### config.mk
export PLATFORM = ihp-sg13g2
export DESIGN_NAME = lmk_spi_arbiter
export DESIGN_NICKNAME = d
export VERILOG_FILES = /design/src/rtl/lmk_spi_arbiter.sv
export SDC_FILE = /design/constraint.sdc
export NUM_CORES = 1
export LEC_CHECK = 0
export BUFFER_PORTS_ARGS = -buffer_cell sg13g2_buf_4
export CAP_MARGIN = 10
export CORE_MARGIN = 17
export CORE_UTILIZATION = 59
export DETAILED_ROUTE_END_ITERATION = 10
export MAX_ROUTING_LAYER = Metal4
export PLACE_DENSITY = 0.9
export SYNTH_ARGS = -nofsm -noshare
export SYNTH_HDL_FRONTEND = slang
export SYNTH_SLANG_ARGS = --single-unit
### constraint.sdc
create_clock -name I_Clk -period 2.7 [get_ports I_Clk]
set_input_delay 0.135 -clock I_Clk [delete_from_list [all_inputs] [get_ports I_Clk]]
set_output_delay 0.135 -clock I_Clk [all_outputs]
set_load 0.05 [all_outputs]
### src/rtl/lmk_spi_arbiter.sv
// lmk_spi_arbiter
// Round-robin arbiter sharing the LMK04610 3-wire SPI port between two
// requesters (0 = power-up sequencer, 1 = host register path). Each grant
// sends one 24-bit frame {R/W, addr[14:0], data[7:0]} MSB-first. On read
// frames the FPGA releases SDIO for the 8 data bits and shifts the returned
// byte into O_RdData.
//
// Ports:
//   I_Clk, I_Rst_n          system clock, async active-low reset
//   I_Req0/1, I_Frame0/1    level requests (held until ack) and frames
//   O_Ack0/1                1-cycle pulse, frame accepted
//   O_Done0/1               1-cycle pulse, frame finished on the wire
//   O_RdData                readback byte, updated only at end of a read
//   O_Busy                  high from ack cycle through last GAP cycle
//   O_Lmk_Scsn/Scl          SPI chip select (active low) and clock
//   O_Lmk_Sdio/_Oe          SDIO output data and enable (1 = FPGA drives)
//   I_Lmk_Sdio              SDIO input from the pad
module lmk_spi_arbiter #(
  parameter int unsigned CLK_DIV = 2,
  parameter int unsigned CS_GAP  = 4
) (
  input  logic        I_Clk,
  input  logic        I_Rst_n,
  input  logic        I_Req0,
  input  logic [23:0] I_Frame0,
  output logic        O_Ack0,
  output logic        O_Done0,
  input  logic        I_Req1,
  input  logic [23:0] I_Frame1,
  output logic        O_Ack1,
  output logic        O_Done1,
  output logic [7:0]  O_RdData,
  output logic        O_Busy,
  output logic        O_Lmk_Scsn,
  output logic        O_Lmk_Scl,
  output logic        O_Lmk_Sdio,
  output logic        O_Lmk_Sdio_Oe,
  input  logic        I_Lmk_Sdio
);

  localparam logic [2:0] S_IDLE = 3'd0;
  localparam logic [2:0] S_LO   = 3'd1;
  localparam logic [2:0] S_HI   = 3'd2;
  localparam logic [2:0] S_HOLD = 3'd3;
  localparam logic [2:0] S_GAP  = 3'd4;

  localparam logic [7:0] DIV_LAST = 8'(CLK_DIV - 1);
  localparam logic [7:0] GAP_LAST = 8'(CS_GAP - 1);

  logic [2:0]  state;
  logic [7:0]  cnt;
  logic [4:0]  idx;
  logic [23:0] frame;
  logic [7:0]  shift;
  logic        last_grant;
  logic        cur;
  logic        grant_sel;
  logic        is_read;
  logic        in_bit;
  logic        rd_bit;

  // Both requesting: take the one not served last; otherwise whoever asks.
  always_comb begin
    grant_sel = I_Req1;
    if (I_Req0 && I_Req1) grant_sel = ~last_grant;
  end

  assign is_read = frame[23];
  assign in_bit  = (state == S_LO) || (state == S_HI);
  assign rd_bit  = in_bit && is_read && (idx < 5'd8);

  // Pin outputs decode the registered state, so they change only on clock
  // edges and fall straight to their idle values under async reset.
  assign O_Lmk_Scsn    = ~(in_bit || (state == S_HOLD));
  assign O_Lmk_Scl     = (state == S_HI);
  assign O_Lmk_Sdio_Oe = ~rd_bit;
  assign O_Lmk_Sdio    = in_bit && !rd_bit && frame[idx];
  assign O_Busy        = (state != S_IDLE);

  always_ff @(posedge I_Clk or negedge I_Rst_n) begin
    if (!I_Rst_n) begin
      state      <= S_IDLE;
      cnt        <= '0;
      idx        <= '0;
      frame      <= '0;
      shift      <= '0;
      last_grant <= 1'b1;
      cur        <= 1'b0;
      O_Ack0     <= 1'b0;
      O_Ack1     <= 1'b0;
      O_Done0    <= 1'b0;
      O_Done1    <= 1'b0;
      O_RdData   <= '0;
    end else begin
      O_Ack0  <= 1'b0;
      O_Ack1  <= 1'b0;
      O_Done0 <= 1'b0;
      O_Done1 <= 1'b0;
      case (state)
        S_IDLE: begin
          cnt <= '0;
          if (I_Req0 || I_Req1) begin
            frame      <= grant_sel ? I_Frame1 : I_Frame0;
            cur        <= grant_sel;
            last_grant <= grant_sel;
            idx        <= 5'd23;
            O_Ack0     <= ~grant_sel;
            O_Ack1     <= grant_sel;
            state      <= S_LO;
          end
        end
        S_LO: begin
          if (cnt == DIV_LAST) begin
            cnt   <= '0;
            state <= S_HI;
          end else begin
            cnt <= cnt + 8'd1;
          end
        end
        S_HI: begin
          if (cnt == DIV_LAST) begin
            cnt <= '0;
            // Readback is sampled on the last HI cycle, just before SCL falls.
            if (is_read && (idx < 5'd8)) shift <= {shift[6:0], I_Lmk_Sdio};
            if (idx == 5'd0) begin
              state <= S_HOLD;
            end else begin
              idx   <= idx - 5'd1;
              state <= S_LO;
            end
          end else begin
            cnt <= cnt + 8'd1;
          end
        end
        S_HOLD: begin
          if (cnt == DIV_LAST) begin
            cnt     <= '0;
            state   <= S_GAP;
            O_Done0 <= ~cur;
            O_Done1 <= cur;
            if (is_read) O_RdData <= shift;
          end else begin
            cnt <= cnt + 8'd1;
          end
        end
        S_GAP: begin
          if (cnt == GAP_LAST) begin
            cnt   <= '0;
            state <= S_IDLE;
          end else begin
            cnt <= cnt + 8'd1;
          end
        end
        default: begin
          cnt   <= '0;
          state <= S_IDLE;
        end
      endcase
    end
  end

endmodule
### Word-level counts from Yosys, hierarchy flattened

Index checks and enable logic that the tools add are counted.

* bits in registers: 62
* output and inout port bits: 17
* logic and storage cells: 79

* add/subtract/negate cells: 2
* $lt $le $gt $ge: 2
* equal/unequal tests: 12
* mux-type cells: 26
* bitwise logic cells: 5
* reduce and logical (&&, ||, !) cells: 20

Operators with widths (number)
* 2-to-1 mux 24 bit: 1
* 2-to-1 mux 8 bit: 2
* one-hot mux 8 bit (2 select lines): 1
* 2-to-1 mux 3 bit: 5
* 2-to-1 mux 5 bit: 3
* one-hot mux 3 bit (5 select lines): 1
* 2-to-1 mux 1 bit: 10
* one-hot mux 5 bit (2 select lines): 1
* adder 8 x 1 -> 8 bit, second input constant: 1
* == test 8 x 1 -> 1 bit, second input constant: 1
* == test 8 x 2 -> 1 bit, second input constant: 1
* == test 3 x 2 -> 1 bit, second input constant: 2
* logical AND 1 bit: 6
* less-than comparator 5 x 6 -> 1 bit, second input constant: 1
* != test 2 x 1 -> 1 bit, second input constant: 3
* != test 2 bit, second input constant: 3
* AND reduction 3 bit: 2
* binary-select mux 1 bit (select 5 bit): 1
* logical NOT 5 bit: 1
* less-than comparator 5 x 4 -> 1 bit, second input constant: 1
* inverter 1 bit: 5
* AND reduction 5 bit: 1
* subtractor 5 x 1 -> 5 bit, second input constant: 1
* AND reduction 4 bit: 1
* other kinds (10): 12

### Logic depth before layout (Yosys ltp)

Gate-level depths: netlist of the first run.

* word-level depth: 7
* mapped depth: 8
* mapped depth without buffers: 5

### Worst setup path after synthesis of the first run

Ideal clock, no wire load.

* kind: register to output
* start: register idx[2]
* end: output O_Lmk_Sdio
* arrival: 1.100 ns
* data required time: 2.565 ns
* setup slack: 1.465 ns
* stages on the path, launching flop included: 7
* path buffers: 1
* cells stage by stage: dfrbpq_1 buf_1 mux2_1 nor2b_1 or4_1 a22oi_1 and4_1

* word-level cells in the longest chain between the ends: 5
* elaborated cells between the ends (all ways): 7

RTL lines
* start: declaration: RTL line 52 `logic [4:0] idx;`
* start signal: assignment: RTL line 128 `idx <= idx - 5'd1;`
* less-than comparator 5 x 4 -> 1 bit: RTL line 70 `assign rd_bit = in_bit && is_read && (idx < 5'd8);`
* logical AND 1 bit: RTL line 70
* logical NOT 1 bit: RTL line 77 `assign O_Lmk_Sdio = in_bit && !rd_bit && frame[idx];`
* logical AND 1 bit: RTL line 77
* logical AND 1 bit *: RTL line 77
* end: declaration: RTL line 36 `output logic O_Lmk_Sdio,`

Every way passes the cells marked *; elsewhere a longest branch is shown, timed or not. The select of a mux whose other input is x is not followed.

### Worst setup path in the final report of the first run

* start: register state[0]
* end: register frame[0]

* word-level cells in the longest chain between the ends: 2

RTL lines
* start: declaration: RTL line 50 `logic [2:0] state;`
* start signal: assignment: RTL line 82 `state <= S_IDLE;`
* start signal: assignment: RTL line 109 `state <= S_LO;`
* start signal: assignment: RTL line 115 `state <= S_HI;`
* logical NOT 3 bit: RTL line 99 `case (state)`
* AND reduction 2 bit (no source line)
* end signal: assignment: RTL line 103 `frame <= grant_sel ? I_Frame1 : I_Frame0;`
* end: declaration: RTL line 53 `logic [23:0] frame;`

No other way between the ends.
A chain may end at the register's enable or synchronous reset.

==> flow_results.org, run 1 <==
** Outcome
- The flow ran to the end, but the final reports show violations.
- Failing checks :: max-fanout violations

** Setup path
- Kind of capture point of the worst setup path :: register
- Type of origin of the critical path :: register
- Start point of the critical path :: state[0]
- STA puts the critical path data required time at 2910 ps.
- The critical path in this run is classified as reg2reg.
- Arrival time of data at the critical path endpoint :: between 2000 and 2500 ps
- End of the worst register-to-register path :: frame[0]
- Counting cells, the worst reg-to-reg path comes to 8.
- In this run the register-to-register setup slack is 720 ps.
- In this run the critical register-to-register path is launched from state[0].
- End point of the critical path :: frame[0]
- Largest fanout on the critical path :: 8

** STA
- Summed negative setup slack over all endpoints :: 0 ps
- Count of final setup violators :: 0
- Static timing analysis puts the maximum clock frequency at around 500 MHz.
- Setup repair after global routing missed its margin :: false
- Worst hold slack across all endpoints :: 14.67 ps
- The worst pin sits at a relative slew slack of 0.8271.
- In the finished design, the share of the clock period the worst path needs comes to 0.7345.
- Subtracting the final worst setup slack from the clock period gives 1983 ps.
- Hold violation count in the final report :: 0
- The final number of max-transition violations is 0.
- Worst clock skew :: 6.510 ps
- Least-Margin Pin Slew :: 433.6 ps
- The max-fanout violation count came to 1.

** Clock tree
- In this run, CTS created clock tree buffers numbering 17.
- The H-tree was split into 4 levels.
- The longest clock path from root to sink contains 2 buffers.
- Buffer cell driving the clock tree root :: buf_4
- Clock-pin slew was measured on the worst setup and hold paths at 30 ps.
- After clock tree synthesis, the setup repair step added 0 buffers.
- CTS tree :: done
- Clock sink count :: slightly above 60
- Clock insertion delay at the later pin of the skew report :: 330 ps

** Final layout
- Commonest non-fill, non-tap cells in the layout :: buf_4 (70), dfrbpq_1 (62), nand2_1 (62)
- Total inserted antenna cells :: 0
- Leading cell type in the layout, fill and taps excluded :: buf_4
- In the final layout, the share of cells above drive strength 1 is 0.2098.
- Area grow syn2layout :: 37.95%
- For this run, the post-layout net count is 482.

** Logic synthesis
- Netlist area before placement :: 5389 µm²
- The number of nets handed over by synthesis was 348.
- The synthesized design contains just over 60 register bits.
- Counting every instance in the synthesized netlist gives 295.
- Yosys cell types :: 28
- Post-synth top area share :: 0.5637
- After synthesis, the mean cell area works out to 18.27 µm².
- The largest total area in the synthesized netlist belongs to dfrbpq_1.
- For this run, the number of Yosys warnings is 1.
- For this run, the register share of the synthesized area comes to 0.5637.
- By area the synthesized netlist is led by dfrbpq_1 (56%), nand2_1 (8.4%), mux2_1 (7.1%).

** Power
- Switching pwr :: 0.9675 mW
- Internal power comes to ~2.5 mW.
- Share of total power in combinational logic :: 0.303
- The share of total power dissipated in sequential elements is 0.494.
- Of the total power, the share spent switching nets is 0.2761.
- Proportion of power drawn by the clock network :: 0.202
- Across the VDD grid, the largest voltage drop is roughly 0.0047 V.
- Summed over all cells, the static leakage comes to 154.8 nW.
- In this run the power density over the cells is 471.4 nW/µm².

** Detailed routing
- Using the TritonRoute via totals, the vias-per-cell ratio works out to 6.734.
- After the first detailed-routing iteration, the DRC count stood at 267.
- The first detailed-routing pass took 4 iterations.
- Final wirelength :: 13.22 mm
- Wire per inst :: 30.82 µm
- Number of remaining DRC errors :: 0
- In this run the remaining antenna-violating nets after routing total 0.
- The detailed router placed ~2.9k vias in this run.

** GRT
- The number of global-route vias before repair was 2816.
- The initial antenna violation count was 0.
- Across every metal layer, demand over resource in global routing totals 0.1568.
- Pin count of the biggest net entering global routing :: 17
- After global routing the overflow that remains totals 0.
- Wire length of the first global-routing pass :: approximately 20 mm

** Min path
- The path class of the tightest hold or removal check is in2reg.
- Counting instances, the worst hold path has a depth of 3.

** Floorplan
- After floorplanning, the core was sized to cover 8622 µm².
- The floorplan has 24 rows.
- The die covers 16790 µm².
- For this floorplan the total number of well-tap instances is 0.
- DIE WIDTH :: 129.6 µm
- Starting Density :: 0.6250
- The floorplan step set the die height to 129.6 µm.
- 70 I/O pins were placed.

** Run
- Max-Cap Viols :: 0

** Placed design
- Weighted congestion at the end of routability-driven global placement :: 0.6771
- Input/output buffers :: 69
- DPL Wire Length :: 8.314 mm
cell type report:
type / count / area [µm²]
clock buffers: 17 / 391.9
clock inverters: 2 / 10.89
fillers: 243 / 1188
inverters: 11 / 59.88
multi-input cells: 207 / 2172
flip-flops and latches: 62 / 3037
repair buffers: 130 / 1762
repair_timing:
action | in CTS | in global routing
endpoints found under the setup margin | 0 | 0
hold buffers | 34 | 1
endpoints found under the hold margin | 26 | 1
resized for setup | 0 | 0
critical path, cell delays in order, from the launching register on:
cell           delay [ps]
dfrbpq_1              210
nor3_1                170
o21ai_1               210
nor2b_1               330
buf_1                 250
buf_1                 200
nand2_1                90
nand2_1                40
dlygate4sd3_1         360
registers in the layout, summed over array words and instances, names as in the netlist:
name	flops
frame	24
O_RdData	8
cnt	8
shift	8
idx	5
state	3
O_Ack0	1
O_Ack1	1
O_Done0	1
O_Done1	1
cur	1
last_grant	1
synthesized netlist by cell type, drive strengths merged:
master  count
nor4        3
nand2b      9
mux2       21
or2         2
nand2      63
a21oi       8
dfrbpq     62
mux4        4
xor2        4
o21ai      11
nor2b       3
nor3       11
or4         1
nand4       2
xnor2       2
inv        11
buf        15
a22oi      25
nor2       23
and4        2
and2        4
nand3       5
a21o        4
kinds of logic after synthesis:
family / share of synthesized area
compound gates: 0.09176
flops: 0.5637
buf+inv: 0.03334
simple gates: 0.1960
mux: 0.09901
xor+xnor: 0.01616
worst min path at each step:
stage / to / start
after floorplan: O_Ack0 / I_Rst_n
final: frame[8] / I_Frame1[8]
after detailed placement: O_Done0 / cur
after global routing: frame[8] / I_Frame1[8]
after global placement: O_Done0 / cur
after CTS: frame[15] / I_Frame1[15]
per-stage QoR:
stage               area [µm²]  worst slack, ps  utilization  power (mW)  std cells
floorplan                 5389             1465            -       2.319        295
global placement          6459             1231       0.7492       2.568        375
detailed placement        6459             1175       0.7492       2.611        375
CTS                       7417            810.3       0.8603       3.422        428
global route              7434            555.1       0.8622       3.641        429
finish                    7434            716.8       0.8622       3.504        429
power groups by stage:
stage / sequential [mW] / combinational [mW] / clock [mW]
final: 1.73 / 1.06 / 0.709
after global routing: 1.75 / 1.15 / 0.748
after CTS: 1.72 / 1.00 / 0.704
after detailed placement: 1.73 / 0.883 / 0
after global placement: 1.72 / 0.850 / 0
after floorplan: 1.69 / 0.631 / 0
layer usage:
metal	vias to the layer above	routed length, µm	global-route usage
Metal2	1323	7000	0.3217
Metal3	226	4959	0.1466
Metal4	0	1262	0.005147
Metal5	-	0	-
Metal1	1340	-	-
No activity file was read; power rests on OpenSTA's default activity.
==> inputs of run 2 (changes only) <==
CORE_UTILIZATION = 49   (was 59)
PLACE_DENSITY = 0.8   (was 0.9)
clock period = 1.8 ns   (was 2.7 ns; I/O delays follow)
==> run 2 against run 1 <==
Net effect: the flow still finishes with violations (max-fanout violations); routed wire length is 13% lower; setup slack worse by 580 ps; global-route usage fell by 3.5 points; hold slack better by 33 ps; first-iteration DRC count down 1.1%; critical endpoint is now frame[11]; power rose by 57%; via count down 8.1%.
==> flow_results.org, run 2 (synthesized netlist as in run 1, its figures left out) <==
** Outcome
- The flow ran to the end, but the final reports show violations.
- Failing checks :: max-fanout violations

** GRT
- Entering global routing, the biggest net connects 17 pins.
- The number of global-route vias before repair came to 2834.
- Wire length of the first global-routing pass :: about 19 mm
- Across every metal layer, demand over resource in global routing totals 0.1216.
- Number of antenna violations at the first check in global routing :: 0
- The total overflow left after global routing is 0.

** Detailed routing
- The first detailed-routing pass ran for 5 iterations.
- Number of violations reported at the end of detailed-routing iteration 0 :: approximately 260
- After detailed routing, the total wire length is 11.57 mm.
- Dividing the detail-routed via count by the number of cells gives 5.911.
- Number of remaining DRC errors :: 0
- Wire per inst :: 25.76 µm
- The count of nets left with antenna violations once routing finished came out at 0.
- Vias after detailed routing :: 2654

** Final layout
- The finished cells cover 7766 µm².
- The number of antenna diodes in the final layout is 0.
- Area grow syn2layout :: 44.11%
- Share of final-layout standard cells stronger than drive strength 1 :: 0.2094
- Once layout is complete, the cells apart from fillers number 449.
- Largest reg by FF count :: frame
- For this run, the post-layout net count is 502.
- Commonest non-fill, non-tap cells in the layout :: buf_4 (70), dfrbpq_1 (62), nand2_1 (62)
- Max FFs per register :: 24
- Filler instances :: 426
- Leading cell type in the layout, fill and taps excluded :: buf_4
- For this run, the share of the core covered by cells in the final layout is 0.7305.

** Clock tree
- Setup Fix Bufs, Post-CTS :: 0
- TritonCTS buffer count :: 17
- CTS tree :: done
- In this run the deepest clock path goes through 2 buffers.
- The H-tree generated during clock tree synthesis spans 4 levels.
- After clock tree synthesis, the clock-pin slew on the worst setup and hold paths is 30 ps.
- Cts-stage hold buffer count :: 50
- The clock reaches the later pin of the worst-skew pair after 330 ps.
- Buffer cell driving the clock tree root :: buf_4
- Once the clock tree was built, the resizer swapped 0 gates to a different size.
- Clock sink count :: 62

** STA
- Maximum operating frequency :: 600.1 MHz
- Max-fanout violation count :: 1
- The number of hold-slack violations in the final timing report was 0.
- The worst path needs 1666 ps of the cycle, external delays included.
- Setup repair after global routing missed its margin :: false
- Setup violations remaining at the end of the flow were counted as 0.
- After routing, the total negative slack on setup checks comes to 0 ps.
- Across the routed clock network, the largest skew measured is 4.903 ps.
- Dividing the final minimum period by the clock period gives 0.9257.
- The final number of max-transition violations was 0.
- Least-Margin Pin Slew :: ~420 ps
- Headroom to the max-slew limit came out at 0.8324.

** Power
- Of the total power, the clock network draws 0.190.
- The share of total power dissipated in sequential elements is 0.474.
- Dividing total power by cell area gives a power density of around 710 nW/µm².
- Maximum vdd drop :: 0.01372 V
- Fraction of power spent switching nets :: 0.2544
- Share of total power in combinational logic :: 0.337
- P_int :: 4.093 mW
- Summed over all cells, the static leakage comes to 256.0 nW.
- Switching pwr :: between 1 and 1.5 mW

** Setup path
- Largest fanout on the critical path :: 8
- Type of origin of the critical path :: register
- By startpoint and endpoint, the worst setup path is classified as reg2reg.
- Data arrives at the worst endpoint at around 1900 ps.
- At the worst endpoint, the required time is 2010 ps.
- STA classifies the critical path endpoint as a register.

** Run
- Max-Cap Viols :: 0

** Floorplan
- Number of placement rows :: 27
- Area enclosed by the die boundary :: roughly 19000 µm²
- Number of well-tap cells placed :: 0
- DIE WIDTH :: 138.9 µm
- From bottom edge to top edge, the die measures 138.9 µm.
- For this design the top-level I/O count stands at 70.
- The core region is approximately 11000 µm².
- For this configuration, the core starts out at a cell density of 0.5069.

** Min path
- Hold Crit Class :: in2reg

** Placed design
- Input/output buffers :: 69
- Summed over all nets, the half-perimeter wirelength after detailed placement is 7.777 mm.
- Once placement finished, the instance area stood at 6546 µm².
- Placed cell count :: 380
- Weighted congestion at the end of routability-driven global placement :: 0.6906
run 2: stage by stage:
stage               power [mW]  worst slack, ps  hold slack, ps
global placement         3.910            481.1           249.4
global route             5.759           0.6521           41.46
CTS                      5.429            149.9           30.85
detailed placement       3.950            427.1           252.1
floorplan                3.479            610.5           183.5
finish                   5.490            133.7           47.32
run 2: path summary, 6_finish.rpt:
kind                          start   endpoint  slack (ps)  cells past startpoint
max                        state[0]  frame[11]         130                      8
min                          I_Req1        cur          50                      4
max reg2reg                state[0]  frame[11]         130                      8
min reg2reg                     cur    O_Done0         300                      1
max in group asynchronous   I_Rst_n   shift[4]         940                      4
min in group asynchronous   I_Rst_n   frame[9]         330                      2
run 2: area by class of cell:
cell class / instances / area [µm²] / area share
inverter: 11 / 59.88 / 0.007710
multi-input combinational: 207 / 2172 / 0.2797
clock buffer: 17 / 391.9 / 0.05047
clock inverter: 2 / 10.89 / 0.001402
timing repair buffer: 150 / 2094 / 0.2696
sequential: 62 / 3037 / 0.3911
run 2: worst max-delay path, cell delays in order (launching register included):
cell and delay [ps]:
dfrbpq_1 210, nor3_1 160, o21ai_1 100, buf_1 140, buf_1 170, buf_1 170, a22oi_1 140, nand2_1 70
dlygate4sd3_1 390
run 2: power by group through the flow:
stage / logic [mW] / registers, mW / clock network (mW)
after floorplan: 0.947 / 2.53 / 0
after global placement: 1.32 / 2.59 / 0
after detailed placement: 1.35 / 2.60 / 0
after CTS: 1.78 / 2.59 / 1.06
after global routing: 1.99 / 2.64 / 1.13
final: 1.85 / 2.60 / 1.04
run 2: metal layers:
metal,wire (µm),GRT usage,part of all wire,vias up
Metal1,-,-,-,1380
Metal2,6344,0.2388,0.55,1181
Metal5,0,-,0,-
Metal3,4679,0.1235,0.40,93
Metal4,540,0.001930,0.047,0
